**config.mk**
```make
export PLATFORM = ihp-sg13g2
export DESIGN_NAME = reg64_write_arbiter
export DESIGN_NICKNAME = d
export VERILOG_FILES = /design/src/rtl/reg64_arb_pkg.sv /design/src/rtl/rr_pick_comb.sv /design/src/rtl/reg64_write_arbiter.sv
export SDC_FILE = /design/constraint.sdc
export NUM_CORES = 1
export LEC_CHECK = 0
export BUFFER_PORTS_ARGS = -buffer_cell sg13g2_buf_2
export CORE_MARGIN = 20
export CORE_UTILIZATION = 47
export CTS_CLUSTER_DIAMETER = 80
export DETAILED_ROUTE_END_ITERATION = 7
export HOLD_SLACK_MARGIN = 0.02
export PLACE_DENSITY_LB_ADDON = 0.3
export REMOVE_ABC_BUFFERS = 1
export SLEW_MARGIN = 15
export SYNTH_ARGS = -nofsm -noshare
export SYNTH_HDL_FRONTEND = slang
export SYNTH_SLANG_ARGS = --single-unit
```
**constraint.sdc**
```tcl
create_clock -name clk -period 1.6 [get_ports clk]
set_input_delay 0.16 -clock clk [delete_from_list [all_inputs] [get_ports clk]]
set_output_delay 0.16 -clock clk [all_outputs]
set_load 0.005 [all_outputs]
```
**src/rtl/reg64_arb_pkg.sv**
```systemverilog
// reg64_arb_pkg: shared state type, defaults and round-robin pick helper for reg64_write_arbiter.
package reg64_arb_pkg;
    typedef enum logic {ARB_IDLE, ARB_BURST} arb_state_t;
    localparam int DATA_W_DEF = 64;
    localparam int BURST_MAX_DEF = 8;
    // Searching modulo 8 gives the same order as modulo NUM_REQ because unused request bits are zero.
    function automatic logic [2:0] rr_pick(input logic [7:0] req, input logic [2:0] ptr);
        logic [2:0] w;
        w = ptr;
        for (int i = 7; i >= 0; i--)
            if (req[3'(int'(ptr) + i)]) w = 3'(int'(ptr) + i);
        return w;
    endfunction
endpackage

```
**src/rtl/rr_pick_comb.sv**
```systemverilog
// rr_pick_comb: round-robin winner search starting at ptr via rotate, priority-encode and unrotate.
module rr_pick_comb #(
    parameter int N = 4,
    parameter int IW = $clog2(N)
) (
    input  logic [N-1:0]  req,
    input  logic [IW-1:0] ptr,
    output logic [IW-1:0] idx
);
    logic [N-1:0]  rot;
    logic [IW-1:0] enc;
    logic [IW:0]   sum;
    assign rot = N'({req, req} >> ptr);
    always_comb begin
        enc = '0;
        for (int i = N - 1; i >= 0; i--) enc = rot[i] ? IW'(i) : enc;
    end
    assign sum = {1'b0, ptr} + {1'b0, enc};
    assign idx = sum >= (IW+1)'(N) ? IW'(sum - (IW+1)'(N)) : sum[IW-1:0];
endmodule

```
**src/rtl/reg64_write_arbiter.sv**
```systemverilog
// reg64_write_arbiter: round-robin burst arbiter for the reg64 write port.
// Define REG64_ARB_PRIO0_EN to make requester 0 fixed high priority over a rotating 1..NUM_REQ-1.
module reg64_write_arbiter
    import reg64_arb_pkg::*;
#(
    parameter int NUM_REQ   = 4,
    parameter int DATA_W    = DATA_W_DEF,
    parameter int BURST_MAX = BURST_MAX_DEF,
    parameter int LEN_W     = $clog2(BURST_MAX + 1)
) (
    input  logic                      clk,
    input  logic                      reset,
    input  logic [NUM_REQ-1:0]        req,
    input  logic [NUM_REQ*LEN_W-1:0]  req_len,
    input  logic [NUM_REQ-1:0]        req_valid,
    input  logic [NUM_REQ*DATA_W-1:0] req_data,
    output logic [NUM_REQ-1:0]        gnt,
    output logic                      wea,
    output logic [DATA_W-1:0]         datain,
    output logic                      busy,
    output logic [NUM_REQ-1:0]        done
);
    localparam int IW = $clog2(NUM_REQ);
    arb_state_t state, state_n;
    logic [IW-1:0] rr_ptr, owner, pick, win, next_ptr;
    logic [LEN_W-1:0] beat_cnt, len_w, len_c;
    logic [NUM_REQ-1:0] pick_req;
    logic any, accept, last, finish, advance;
`ifdef REG64_ARB_PRIO0_EN
    assign pick_req = {req[NUM_REQ-1:1], 1'b0};
    assign win = req[0] ? '0 : pick;
    assign advance = owner != '0;
`else
    assign pick_req = req;
    assign win = pick;
    assign advance = 1'b1;
`endif
    rr_pick_comb #(.N(NUM_REQ)) u_pick (
        .req(pick_req),
        .ptr(rr_ptr),
        .idx(pick)
    );
    assign any = |req;
    assign len_w = req_len[win*LEN_W +: LEN_W];
    assign len_c = len_w == '0 ? LEN_W'(1) : len_w > LEN_W'(BURST_MAX) ? LEN_W'(BURST_MAX) : len_w;
    // The final beat is still written when req drops in the same cycle.
    assign accept = state == ARB_BURST && req_valid[owner] && (req[owner] || beat_cnt == LEN_W'(1));
    assign last = accept && beat_cnt == LEN_W'(1);
    assign finish = state == ARB_BURST && (last || !req[owner]);
    assign next_ptr = owner == IW'(NUM_REQ - 1) ? '0 : owner + 1'b1;
    always_ff @(posedge clk) state <= reset ? ARB_IDLE : state_n;
    always_comb state_n = state == ARB_IDLE ? (any ? ARB_BURST : ARB_IDLE) : (finish ? ARB_IDLE : ARB_BURST);
    always_comb busy = state == ARB_BURST;
    always_ff @(posedge clk) begin
        if (reset) begin
            gnt      <= '0;
            wea      <= 1'b0;
            datain   <= '0;
            done     <= '0;
            rr_ptr   <= '0;
            owner    <= '0;
            beat_cnt <= '0;
        end else begin
            wea  <= accept;
            done <= last ? NUM_REQ'(1) << owner : '0;
            if (accept) begin
                datain   <= req_data[owner*DATA_W +: DATA_W];
                beat_cnt <= beat_cnt - 1'b1;
            end
            if (state == ARB_IDLE && any) begin
                owner    <= win;
                beat_cnt <= len_c;
                gnt      <= NUM_REQ'(1) << win;
            end
            if (finish) begin
                gnt <= '0;
                if (advance) rr_ptr <= next_ptr;
            end
        end
    end
endmodule

```
## Word-level counts from Yosys, hierarchy flattened

Cells that the tools add are included.

| operators by class | value |
|---|---|
| shift operators | 5 |
| bitwise logic cells | 2 |
| $add $sub $neg | 4 |
| order comparisons | 3 |
| muxes and demuxes | 17 |
| reduce and logical (&&, ||, !) cells | 13 |
| equality and inequality tests | 2 |

Operator list:

| kind | number |
|---|---|
| 256-bit by 9-bit variable part select with 64-bit output | 1 |
| 4-bit 2-to-1 mux | 4 |
| 16-bit by 5-bit variable part select with 4-bit output | 1 |
| 2-bit 2-to-1 mux | 6 |
| 1-bit by 2-bit left shift with 4-bit output, first input constant | 2 |
| 8-bit by 2-bit >> shifter with 4-bit output | 1 |
| 1-bit logical AND | 5 |
| 1-bit 2-to-1 mux | 5 |
| 1-bit binary-select mux with 2-bit select | 2 |
| 4-bit by 1-bit == test with 1-bit output, second input constant | 1 |
| 4-bit > comparator, second input constant | 1 |
| 4-bit logical NOT | 1 |
| 2-bit OR reduction | 2 |
| 4-bit OR reduction | 1 |
| 4-bit by 1-bit subtractor with 4-bit output, second input constant | 1 |
| 2-bit by 2-bit adder with 3-bit output | 1 |
| 3-bit >= comparator, second input constant | 1 |
| 2-bit by 3-bit less-than comparator with 1-bit output, second input constant | 1 |
| 2-bit by 1-bit adder with 2-bit output, second input constant | 1 |
| 2-bit == test, second input constant | 1 |
| 1-bit logical OR | 2 |
| 1-bit inverter | 2 |
| 2-bit nonzero test | 1 |
| 2-bit by 1-bit subtractor with 2-bit output, second input constant | 1 |
| 1-bit logical NOT | 1 |

| word-level totals | value |
|---|---|
| register bits | 82 |
| input bits | 282 |
| output and inout bits | 74 |
| logic and storage cells | 54 |

## Depth between registers and ports, before layout

Gate-level depths: netlist (run 1).

| logic depth | value |
|---|---|
| depth in word-level cells | 13 |
| gate-level depth with buffers | 9 |
| gate-level depth less buffers | 7 |

## By module

A second synthesis (run 1) with hierarchy kept.

| second synthesis, totals | value |
|---|---|
| cells, all modules | 486 |
| area total of the unflattened synthesis | 9634.4 sq um |

Modules (own cells, without submodules):

| module | instances | cells an instance | area each (sq um) |
|---|---|---|---|
| reg64_write_arbiter | 1 | 470 | 9494.7 |
| rr_pick_comb | 1 | 16 | 139.7 |

## Least setup slack after synthesis (run 1)

Ideal clock, no wire load.

| timing | value |
|---|---|
| kind | register to register |
| start | register rr_ptr[0] |
| end | register beat_cnt[2] |
| required time | 1.462 ns |
| buffers on the path | 1 |
| stages on the path, launching flop included | 9 |
| arrival | 1.143 ns |
| setup time | 0.138 ns |
| slack | 0.319 ns |
| path through | dfrbpq_1 buf_16 nand2b_2 a21oi_2 a21o_1 mux2_1 a221oi_1 nand2b_1 a221oi_1 |

| on the way | value |
|---|---|
| word-level cells in the longest chain between the ends | 13 |
| elaborated cells between the ends (all ways) | 15 |
| those cells by class | add/sub (2); order compare (2); shift (2); mux (8); reduce/logical (1) |

RTL lines:

| element | line | text |
|---|---|---|
| from (decl) | reg64_write_arbiter.sv:25 | `logic [IW-1:0] rr_ptr, owner, pick, win, next_ptr;` |
| from (signal assigned) | reg64_write_arbiter.sv:77 | `if (advance) rr_ptr <= next_ptr;` |
| 8-bit by 2-bit >> shifter with 4-bit output | rr_pick_comb.sv:13 | `assign rot = N'({req, req} >> ptr);` |
| 2-bit 2-to-1 mux (4 in series) | rr_pick_comb.sv:16 | `for (int i = N - 1; i >= 0; i--) enc = rot[i] ? IW'(i) : enc;` |
| 2-bit by 2-bit adder with 3-bit output * | rr_pick_comb.sv:18 | `assign sum = {1'b0, ptr} + {1'b0, enc};` |
| 3-bit >= comparator / 2-bit by 1-bit subtractor with 2-bit output (equally long branches) | rr_pick_comb.sv:19 | `assign idx = sum >= (IW+1)'(N) ? IW'(sum - (IW+1)'(N)) : sum[IW-1:0];` |
| 2-bit 2-to-1 mux * | rr_pick_comb.sv:19 |  |
| 16-bit by 5-bit variable part select with 4-bit output * | reg64_write_arbiter.sv:44 | `assign len_w = req_len[win*LEN_W +: LEN_W];` |
| 4-bit > comparator | reg64_write_arbiter.sv:45 | `assign len_c = len_w == '0 ? LEN_W'(1) : len_w > LEN_W'(BURST_MAX) ? LEN_W'(BURST_MAX) : len_w;` |
| 4-bit 2-to-1 mux | reg64_write_arbiter.sv:45 |  |
| 4-bit 2-to-1 mux * | reg64_write_arbiter.sv:45 |  |
| 4-bit 2-to-1 mux * | reg64_write_arbiter.sv:70 | `if (state == ARB_IDLE && any) begin` |
| to (signal assigned) | reg64_write_arbiter.sv:68 | `beat_cnt <= beat_cnt - 1'b1;` |
| to (signal assigned) | reg64_write_arbiter.sv:72 | `beat_cnt <= len_c;` |
| to (decl) | reg64_write_arbiter.sv:26 | `logic [LEN_W-1:0] beat_cnt, len_w, len_c;` |

Mark *: on every way between the ends. The rest lies on a longest branch, timed or not.
A chain may end at the register's enable or synchronous reset.

## Worst setup path in the final report (run 1)

| timing | value |
|---|---|
| start | register rr_ptr[1] |
| end | register beat_cnt[2] |

Same word-level chain as after synthesis.

==> summary.md, run 1 <==
| Metric | Value |
|---|---|
| Hold Slack | `0.157 ns` |
| Routed via count | `5,332` |
| Reg2reg end | `beat_cnt[2]$_SDFFE_PP0P_` |
| Post-synth top area share | `0.410` |
| Reg area | `4020 sq um` |
| Antenna cells | `0` |
| Nets@finish | `1,277` |
| Worst IR Drop VDD | `4.78 mV` |
| Final setup TNS | `0 ns` |
| Global-route wire length before repair | `43,300 microns` |
| Final period util | `0.958` |
| Post-route DRC violation count | `0` |
| Worst-Margin Slew | `0.393 ns` |
| Vias in the first global route | `5,654` |
| Final min period | `1.53 ns` |
| CP required | `1.74 ns` |
| Pwr Density | `454 nW/um^2` |
| Cts hold-fix bufs | `0` |
| Hold Path Stages | `4` |
| Mapped Cells | `518` |
| Yosys reg bits | `82` |
| Post-DRT Antenna Nets | `0` |
| Sequential fraction of the synthesis area | `0.410` |
| First-pass detailed-route iteration total | `4` |
| Placement Cell Area | `13,700 sq um` |
| Max-fanout violation count | `1` |
| Critical Path Max Stage Delay | `0.36 ns` |
| Hold path endpoint | `done[2]$_SDFF_PP0_` |
| Clock latency on the worst-skew pair | `0.29 ns` |
| Ranking of synthesized cells by area | `dfrbpq_1 41%, mux4_1 26%, nand2_1 10%, a21oi_1 6.9%, buf_1 2.1%` |
| TAP cells | `0` |
| Post-DP HPWL | `26,400 microns` |
| Initial antenna violation count | `0` |
| Critical path arrival | `1.68 ns` |
| Routability cong. | `0.618` |
| Synth area leader | `dfrbpq_1` |
| Path type of the worst min-delay path | `in -> reg` |
| R2R cell count | `7` |
| Initial DRC Count | `271` |
| Final worst slack | `0.0671 ns` |
| Starting Density | `0.486` |
| Slowest-stage cell, CP | `a221oi_1` |
| Avg WL per Cell | `30.3 microns` |
| Grt ovf | `0` |
| Root Driver | `buf_8` |
| Worst Setup Start Kind | `register` |
| Failing checks | `fanout limit` |
| Resize count post-CTS | `0` |
| Max Slew Vio Count | `0` |
| Via density | `5.29` |
| Lkg Pwr | `454 nW` |
| Core Area | `20,100 sq um` |
| Ys Warns | `1` |
| Final non-filler cell total | `1,007` |
| CTS Buf Count | `17` |
| Pin count of the biggest net entering global routing | `17` |
| Hold path startpoint | `reset` |
| Overall Global Routing Usage | `0.116` |
| Clk sinks | `82` |
| Post-Synthesis Cell Area | `9790 sq um` |
| Quantity of I/O buffers inserted on ports | `355` |
| Avg Cell Area, Syn | `18.9 sq um` |
| CP Class | `reg -> reg` |
| Ports | `356` |
| Post-CTS Setup Bufs | `0` |
| Maximum clock rate | `652 MHz` |
| Final setup violation count | `0` |
| Fill cells | `961` |
| CTS tree | `built` |
| CP Capture Type | `register` |
| Top fanout value on the critical path | `7` |
| RSZ-0062 raised after global routing | `false` |
| Die W | `184 microns` |
| CP Cell Sequence | `buf_1 > and2_1 > a22oi_1 > a22oi_1 > a221oi_1 > nand2b_1 > a221oi_1` |
| H-tree depth | `4` |
| Max Cap Viol | `0` |
| Multi-input gate area | `5190 sq um` |
| Yosys cell types | `33` |
| Delay-heaviest family, CP | `compound AO/OA/AOI/OAI gates` |
| P&R area growth vs syn | `48.1%` |
| Relative slew slack | `0.843` |
| Detailed Route WL | `30,500 microns` |
| Reg2reg start | `rr_ptr[1]$_SDFFE_PP0P_` |
| Run status | `finished, violations left` |
| Placement Setup Slack | `0.0865 ns` |
| Skew final | `0.00521 ns` |
| DP Cell Count | `976` |
| Fraction of layout cells with a size suffix above 1 | `0.391` |
| Die ar. | `34,000 sq um` |
| DIE HEIGHT | `184 microns` |
| Clock tree buffer depth | `2` |
| Flop2flop setup slack | `0.07 ns` |
| Commonest non-fill, non-tap cell in the layout | `buf_2` |
| Buf+Inv Stages, Crit Path | `1` |
| Design Area, Final | `14,500 sq um` |
| Cell Rows | `37` |
| Hold Vio Cnt, Final | `0` |
| Clk slew on worst S/H paths | `0.03 ns` |
| Most frequent cells in the layout | `364 x buf_2, 139 x nand2_1, 82 x dfrbpq_1, 82 x tiehi, 74 x a21oi_1` |
## registers in the layout, summed over array words and instances (netlist names)
signal    flops
beat_cnt      4
gnt           4
wea           1
owner         2
rr_ptr        2
done          4
datain       64
busy          1
## cells by family after synthesis
group           Yosys count  synth area share
other cells               1          0.000741
buf+inv                  56            0.0586
simple gates            207             0.166
flops                    82             0.410
mux                      68             0.261
compound gates          101            0.0989
xor+xnor                  3           0.00445
## cell type report
class	count	area share
clock inverters	14	0.00526
flip-flops and latches	82	0.277
inverters	7	0.00275
clock buffers	17	0.0517
multi-input cells	379	0.358
tie cells	82	0.0411
repair buffers	426	0.264
## metrics by stage
| stage | utilization | power (mW) |
|---|---|---|
| after global routing | 0.720 | 6.81 |
| after global placement | 0.679 | 4.36 |
| after detailed placement | 0.679 | 4.38 |
| after CTS | 0.720 | 6.62 |
| after floorplan | - | 3.95 |
| final | 0.720 | 6.59 |
## how the worst max path moves through the flow
| stage | slack [ns] | cells after the start | to | start |
|---|---|---|---|---|
| 4_1_cts | 0.1 | 7 | beat_cnt[2]$_SDFFE_PP0P_ | rr_ptr[0]$_SDFFE_PP0P_ |
| 3_3_place_gp | 0.07 | 8 | beat_cnt[2]$_SDFFE_PP0P_ | req[0] |
| 3_5_place_dp | 0.09 | 8 | beat_cnt[2]$_SDFFE_PP0P_ | req[0] |
| 2_1_floorplan | -2.93 | 7 | beat_cnt[0]$_SDFFE_PP0P_ | owner[0]$_SDFFE_PP0P_ |
| 6_report | 0.07 | 7 | beat_cnt[2]$_SDFFE_PP0P_ | rr_ptr[1]$_SDFFE_PP0P_ |
| 5_1_grt | 0.006 | 7 | beat_cnt[2]$_SDFFE_PP0P_ | rr_ptr[1]$_SDFFE_PP0P_ |
## power by group
group / total, mW / internal (mW) / switching (mW)
Clock: 2.22 / 1.52 / 0.698
Sequential: 3.04 / 2.97 / 0.0665
Combinational: 1.33 / 0.758 / 0.568
## synthesized netlist by cell type
| cell | instances |
|---|---|
| nor2_2 | 2 |
| dfrbpq_1 | 82 |
| nor2b_1 | 6 |
| xnor2_1 | 3 |
| inv_2 | 1 |
| a221oi_1 | 3 |
| or3_1 | 2 |
| inv_1 | 6 |
| a21oi_1 | 74 |
| buf_16 | 2 |
| nand3_1 | 3 |
| nor3_1 | 5 |
| o21ai_1 | 10 |
| buf_8 | 1 |
| nand2b_1 | 7 |
| dlygate4sd2_1 | 1 |
| nor2_1 | 23 |
| nand2_1 | 139 |
| and2_1 | 8 |
| buf_4 | 9 |
| a21oi_2 | 1 |
| a21o_1 | 4 |
| tiehi | 1 |
| and3_1 | 4 |
| a22oi_1 | 9 |
| mux2_1 | 2 |
| nor4_1 | 4 |
| mux4_1 | 66 |
| buf_2 | 7 |
| nand2b_2 | 1 |
| nor2b_2 | 1 |
| or2_2 | 2 |
| buf_1 | 29 |
## worst register-to-register path, stage delays in order, from the launching register on
cell and delay, ns:
dfrbpq_1 0.22, buf_1 0.15, and2_1 0.11, a22oi_1 0.08, a22oi_1 0.18, a221oi_1 0.36, nand2b_1 0.13, a221oi_1 0.16
## metal layers
| metal | wire length (microns) | global-route usage |
|---|---|---|
| Metal5 | 0 | 0 |
| Metal4 | 611 | 0.000935 |
| Metal3 | 13600 | 0.183 |
| Metal2 | 16300 | 0.291 |
No activity file was read; power rests on OpenSTA's default activity.
==> run 2, diff against run 1 <==
==> constraint.sdc (replaced) <==
create_clock -name clk -period 1.6 [get_ports clk]
set_input_delay 0.32 -clock clk [delete_from_list [all_inputs] [get_ports clk]]
set_output_delay 0.32 -clock clk [all_outputs]
set_load 0.005 [all_outputs]
==> summary.md, run 2 (same netlist as run 1, synthesis figures left out) <==
| Metric | Value |
|---|---|
| Reg area | `4020 sq um (unchanged)` |
| CP Capture Type | `register` |
| Clock tree buffer depth | `2 (unchanged)` |
| TAP cells | `0 (unchanged)` |
| Combinational share of power | `0.205 (+0.004)` |
| R2R cell count | `6 (-1)` |
| Relative slew slack | `0.844 (about the same)` |
| Max Cap Viol | `0 (unchanged)` |
| Max reg flops | `64 (unchanged)` |
| DP Cell Count | `972 (-0.41%)` |
| Initial DRC Count | `361 (+33%)` |
| Run status | `finished, violations left` |
| Clock latency on the worst-skew pair | `0.29 ns (about the same)` |
| Critical path arrival | `1.61 ns (-0.07 ns)` |
| CTS Buf Count | `17 (unchanged)` |
| Final min period | `1.44 ns (-0.0976 ns)` |
| Path type of the worst min-delay path | `in -> reg` |
| Flop2flop setup slack | `0.16 ns (+0.10 ns)` |
| P&R area growth vs syn | `48.7%` |
| Top fanout value on the critical path | `7 (unchanged)` |
| Max Slew Vio Count | `0 (unchanged)` |
| Die ar. | `34,000 sq um (unchanged)` |
| Detailed Route WL | `30,300 microns (-0.53%)` |
| Hold Vio Cnt, Final | `0 (unchanged)` |
| Worst-Margin Slew | `0.391 ns (-0.00196 ns)` |
| Vias in the first global route | `5,675 (+0.37%)` |
| Routability cong. | `0.612 (-0.97%)` |
| Starting Density | `0.486 (unchanged)` |
| Pin count of the biggest net entering global routing | `17 (unchanged)` |
| Nets@finish | `1,273 (-0.31%)` |
| H-tree depth | `4 (unchanged)` |
| Final setup violation count | `0 (unchanged)` |
| Placement Cell Area | `13,700 sq um (+0.49%)` |
| Sequential share of power | `0.460 (-0.002)` |
| Design Area, Final | `14,600 sq um (+0.46%)` |
| DIE HEIGHT | `184 microns (unchanged)` |
| Crit path from | `owner[0]$_SDFFE_PP0P_` |
| Failing checks | `fanout limit` |
| Cell Rows | `37 (unchanged)` |
| Antenna cells | `0 (unchanged)` |
| Post-DRT Antenna Nets | `0 (unchanged)` |
| Layout Utilization | `0.723 (+0.00333)` |
| Post-DP HPWL | `26,100 microns (-1.2%)` |
| Overall Global Routing Usage | `0.116 (+0.000233)` |
| Quantity of I/O buffers inserted on ports | `355 (unchanged)` |
| Top reg by flops | `datain` |
| Routed via count | `5,441 (+2.0%)` |
| NetSw | `1.32 mW (-0.89%)` |
| Grt ovf | `0 (unchanged)` |
| Commonest non-fill, non-tap cell in the layout | `buf_2` |
| Max-fanout violation count | `1 (unchanged)` |
| Placement Setup Slack | `0.0162 ns (-0.0703 ns)` |
| Global-route wire length before repair | `43,300 microns (about the same)` |
| Switching Share | `0.200 (-0.00203)` |
| Worst IR Drop VDD | `6.11 mV (+28%)` |
| Core Area | `20,100 sq um (unchanged)` |
| Worst Setup EP | `datain[54]$_SDFFE_PP0P_` |
| Reg2reg end | `datain[54]$_SDFFE_PP0P_` |
| Resize count post-CTS | `0 (unchanged)` |
| Worst Setup Start Kind | `register` |
| Pwr Density | `453 nW/um^2 (-0.35%)` |
| Multi-input gate area | `5190 sq um (unchanged)` |
| CP Cell Sequence | `buf_2 > buf_4 > buf_1 > mux4_1 > nand2_1 > a21oi_1` |
| Initial antenna violation count | `0 (unchanged)` |
| Slowest-stage cell, CP | `mux4_1` |
| Final setup TNS | `0 ns (unchanged)` |
| Die W | `184 microns (unchanged)` |
| CP required | `1.77 ns (+0.03 ns)` |
| Most frequent cells in the layout | `364 x buf_2, 139 x nand2_1, 82 x dfrbpq_1, 82 x tiehi, 74 x a21oi_1` |
| Cell Int Power | `5.27 mW (+0.37%)` |
| Maximum clock rate | `697 MHz (+6.8%)` |
| Ports | `356 (unchanged)` |
| Final period util | `0.897 (-0.0610)` |
| CTS tree | `built` |
| Cts hold-fix bufs | `0 (unchanged)` |
| Reg2reg start | `owner[0]$_SDFFE_PP0P_` |
| Buf+Inv Stages, Crit Path | `3 (+2)` |
| Final worst slack | `0.165 ns (+0.0976 ns)` |
| Critical Path Max Stage Delay | `0.31 ns (-0.05 ns)` |
| Instance count on the critical path | `6 (-1)` |
| Lkg Pwr | `452 nW (-0.53%)` |
| Via density | `5.42 (+2.5%)` |
| Skew final | `0.00297 ns (-0.00224 ns)` |
| Fill cells | `954 (-0.73%)` |
| First-pass detailed-route iteration total | `4 (unchanged)` |
| Clk sinks | `82 (unchanged)` |
| Post-CTS Setup Bufs | `0 (unchanged)` |
| Pwr Total | `6.59 mW (+0.11%)` |
| Post-route DRC violation count | `0 (unchanged)` |
| Clock power frac | `0.335 (-0.002)` |
| RSZ-0062 raised after global routing | `false` |
| Hold Slack | `0.232 ns (+0.0755 ns)` |
| Final non-filler cell total | `1,003 (-0.40%)` |
| Fraction of layout cells with a size suffix above 1 | `0.400 (+0.00854)` |
| CP Class | `reg -> reg` |
| Avg WL per Cell | `30.2 microns (-0.13%)` |
| Clk slew on worst S/H paths | `0.03 ns (about the same)` |
| Delay-heaviest family, CP | `buffers and inverters` |
| Root Driver | `buf_8` |
==> run 2: cell types whose count changed in the layout (fill, tap and decap cells not counted) <==
cell   before  now
buf_8       5   10
buf_1      57   46
buf_4       1    3
==> run 2: routing by layer <==
metal | track usage | vias to the layer above | routed length (microns)
Metal5 | 0 | - | 0
Metal4 | 0.00214 | 0 | 786
Metal3 | 0.180 | 129 | 13500
Metal2 | 0.295 | 2429 | 16000
Metal1 | - | 2883 | -
==> run 2: how the worst min path moves through the flow <==
stage / slack (ns) / cells past startpoint / end / from
floorplan: 0.28 / 2 / datain[0]$_SDFFE_PP0P_ / datain[0]$_SDFFE_PP0P_
global placement: 0.28 / 2 / datain[32]$_SDFFE_PP0P_ / datain[32]$_SDFFE_PP0P_
detailed placement: 0.29 / 2 / datain[32]$_SDFFE_PP0P_ / datain[32]$_SDFFE_PP0P_
CTS: 0.23 / 2 / datain[19]$_SDFFE_PP0P_ / reset
global route: 0.24 / 2 / datain[19]$_SDFFE_PP0P_ / reset
finish: 0.23 / 2 / datain[19]$_SDFFE_PP0P_ / reset
==> run 2: power groups by stage <==
stage	clock (mW)	sequential (mW)	combinational, mW
after floorplan	0	3.14	0.810
after global placement	0	3.06	1.32
after detailed placement	0	3.06	1.34
after CTS	2.24	3.04	1.35
after global routing	2.32	3.05	1.45
final	2.21	3.03	1.35
==> run 2: cell type report <==
type | count | share of cell area
Clock buffer | 17 | 0.0515
Clock inverter | 14 | 0.00523
Inverter | 7 | 0.00274
Multi-Input combinational cell | 379 | 0.357
Sequential cell | 82 | 0.276
Tie cell | 82 | 0.0409
Timing Repair Buffer | 422 | 0.267
==> run 3, diff against run 2 <==
--- a/config.mk
+++ b/config.mk
@@ -7,7 +7,7 @@
 export LEC_CHECK = 0
 export BUFFER_PORTS_ARGS = -buffer_cell sg13g2_buf_2
 export CORE_MARGIN = 20
-export CORE_UTILIZATION = 47
+export CORE_UTILIZATION = 42
 export CTS_CLUSTER_DIAMETER = 80
 export DETAILED_ROUTE_END_ITERATION = 7
 export HOLD_SLACK_MARGIN = 0.02
==> constraint.sdc (replaced) <==
create_clock -name clk -period 1.3 [get_ports clk]
set_input_delay 0.26 -clock clk [delete_from_list [all_inputs] [get_ports clk]]
set_output_delay 0.26 -clock clk [all_outputs]
set_load 0.005 [all_outputs]
==> summary.md, run 3 (same netlist as run 1, synthesis figures left out) <==
| Metric | Value |
|---|---|
| DP Cell Count | `1,018 (+4.7%)` |
| Pwr Density | `540 nW/um^2 (+19%)` |
| Root Driver | `buf_8` |
| Path type of the worst min-delay path | `in -> reg` |
| Top reg by flops | `datain` |
| Final min period | `1.29 ns (-0.143 ns)` |
| Avg WL per Cell | `28.6 microns (-5.2%)` |
| Clock latency on the worst-skew pair | `0.29 ns (about the same)` |
| Antenna cells | `0 (unchanged)` |
| Post-route DRC violation count | `0 (unchanged)` |
| Final non-filler cell total | `1,058 (+5.5%)` |
| Clk sinks | `82 (unchanged)` |
| Failing checks | `fanout limit` |
| Die ar. | `37,100 sq um (+9.3%)` |
| Worst IR Drop VDD | `12.1 mV (+97%)` |
| DIE HEIGHT | `193 microns (+4.5%)` |
| Design Area, Final | `15,400 sq um (+5.5%)` |
| CTS tree | `built` |
| Vias in the first global route | `5,840 (+2.9%)` |
| CP Class | `reg -> reg` |
| First-pass detailed-route iteration total | `4 (unchanged)` |
| Final period util | `0.994 (+0.0972)` |
| Max-fanout violation count | `1 (unchanged)` |
| Clock tree buffer depth | `2 (unchanged)` |
| Hold Slack | `0.243 ns (+0.0112 ns)` |
| P&R area growth vs syn | `57.0%` |
| Top fanout value on the critical path | `4 (-3)` |
| Max reg flops | `64 (unchanged)` |
| Buf+Inv Stages, Crit Path | `2 (-1)` |
| TAP cells | `0 (unchanged)` |
| Maximum clock rate | `774 MHz (+11%)` |
| Worst Setup Start Kind | `register` |
| Core Area | `22,400 sq um (+11%)` |
| Initial DRC Count | `211 (-42%)` |
| Detailed Route WL | `30,300 microns (about the same)` |
| Cell Rows | `39 (+5.4%)` |
| Commonest non-fill, non-tap cell in the layout | `buf_2` |
| Worst-Margin Slew | `0.322 ns (-0.0696 ns)` |
| Routability cong. | `0.593 (-3.1%)` |
| Placement Cell Area | `14,100 sq um (+2.7%)` |
| Clk slew on worst S/H paths | `0.03 ns (about the same)` |
| Run status | `finished, violations left` |
| Grt ovf | `0 (unchanged)` |
| Pwr Total | `8.30 mW (+26%)` |
| CP Cell Sequence | `nand2b_2 > a21oi_2 > a21o_1 > mux2_1 > a221oi_1 > buf_2 > buf_1 > o21ai_1 > a21oi_1` |
| Overall Global Routing Usage | `0.104 (-0.0122)` |
| Placement Setup Slack | `-0.185 ns (-0.201 ns)` |
| Final worst slack | `0.00751 ns (-0.157 ns)` |
| Hold Vio Cnt, Final | `0 (unchanged)` |
| Fraction of layout cells with a size suffix above 1 | `0.437 (+0.0369)` |
| Max Slew Vio Count | `0 (unchanged)` |
| CP required | `1.47 ns (-0.30 ns)` |
| Critical Path Max Stage Delay | `0.20 ns (-0.11 ns)` |
| Via density | `5.14 (-5.3%)` |
| Critical path arrival | `1.46 ns (-0.15 ns)` |
| Slowest-stage cell, CP | `dfrbpq_2` |
| H-tree depth | `4 (unchanged)` |
| Starting Density | `0.436 (-0.0497)` |
| Nets@finish | `1,328 (+4.3%)` |
| RSZ-0062 raised after global routing | `true` |
| Post-DP HPWL | `26,100 microns (+0.16%)` |
| CTS Buf Count | `17 (unchanged)` |
| CP Capture Type | `register` |
| Final setup violation count | `0 (unchanged)` |
| Lkg Pwr | `554 nW (+23%)` |
| Quantity of I/O buffers inserted on ports | `355 (unchanged)` |
| Initial antenna violation count | `0 (unchanged)` |
| Max Cap Viol | `0 (unchanged)` |
| Ports | `356 (unchanged)` |
| Die W | `193 microns (+4.5%)` |
| Delay-heaviest family, CP | `compound AO/OA/AOI/OAI gates` |
| Global-route wire length before repair | `43,000 microns (-0.70%)` |
| Post-DRT Antenna Nets | `0 (unchanged)` |
| Routed via count | `5,434 (-0.13%)` |
| Pin count of the biggest net entering global routing | `17 (unchanged)` |
| Skew final | `0.00327 ns (+0.000298 ns)` |
| Relative slew slack | `0.872 (+0.0277)` |
| Most frequent cells in the layout | `378 x buf_2, 125 x nand2_1, 82 x tiehi` |
[run 3: report_power, final]
group	switching, mW	total [mW]	internal (mW)
registers	0.0691	3.73	3.66
logic	0.768	1.85	1.09
clock network	0.839	2.71	1.87
[run 3: final cells by class]
class	instances	area [sq um]
inverter	7	39.9
tie	82	595
sequential	82	4020
timing repair buffer	477	4530
multi-input combinational	379	5350
clock buffer	17	749
fill	1102	7060
clock inverter	14	76.2
[run 3: repair_timing]
| action | 4_1_cts | 5_1_grt |
|---|---|---|
| gates resized for setup | 9 | 54 |
| pin swaps | 0 | 20 |
| hold buffers | 0 | 0 |
| setup buffers | 0 | 9 |
| gates cloned | 0 | 0 |
| setup endpoints to repair | 67 | 69 |
[run 3: tightest hold or removal path: stages]
cell	delay, ns
buf_2	0.10
nor3_2	0.07
nand2_1	0.04
nor2_1	0.03
[run 3: path summary, 6_finish.rpt]
check / from / end / slack, ns / cells after the start
max: rr_ptr[0]$_SDFFE_PP0P_ / beat_cnt[0]$_SDFFE_PP0P_ / 0.008 / 9
min: reset / done[2]$_SDFF_PP0_ / 0.24 / 4
max reg2reg: rr_ptr[0]$_SDFFE_PP0P_ / beat_cnt[0]$_SDFFE_PP0P_ / 0.008 / 9
min reg2reg: datain[9]$_SDFFE_PP0P_ / datain[9]$_SDFFE_PP0P_ / 0.30 / 2
[run 3: through the flow]
stage	util	TNS (ns)
5_1_grt	0.685	-0.717
6_report	0.685	0
3_3_place_gp	0.629	-4.41
3_5_place_dp	0.629	-8.04
2_1_floorplan	-	-227.13
4_1_cts	0.667	0
[run 3: metal layers]
| metal | track usage | wire, microns |
|---|---|---|
| Metal5 | 0 | 4 |
| Metal4 | 0 | 293 |
| Metal3 | 0.165 | 13400 |
| Metal2 | 0.260 | 16600 |
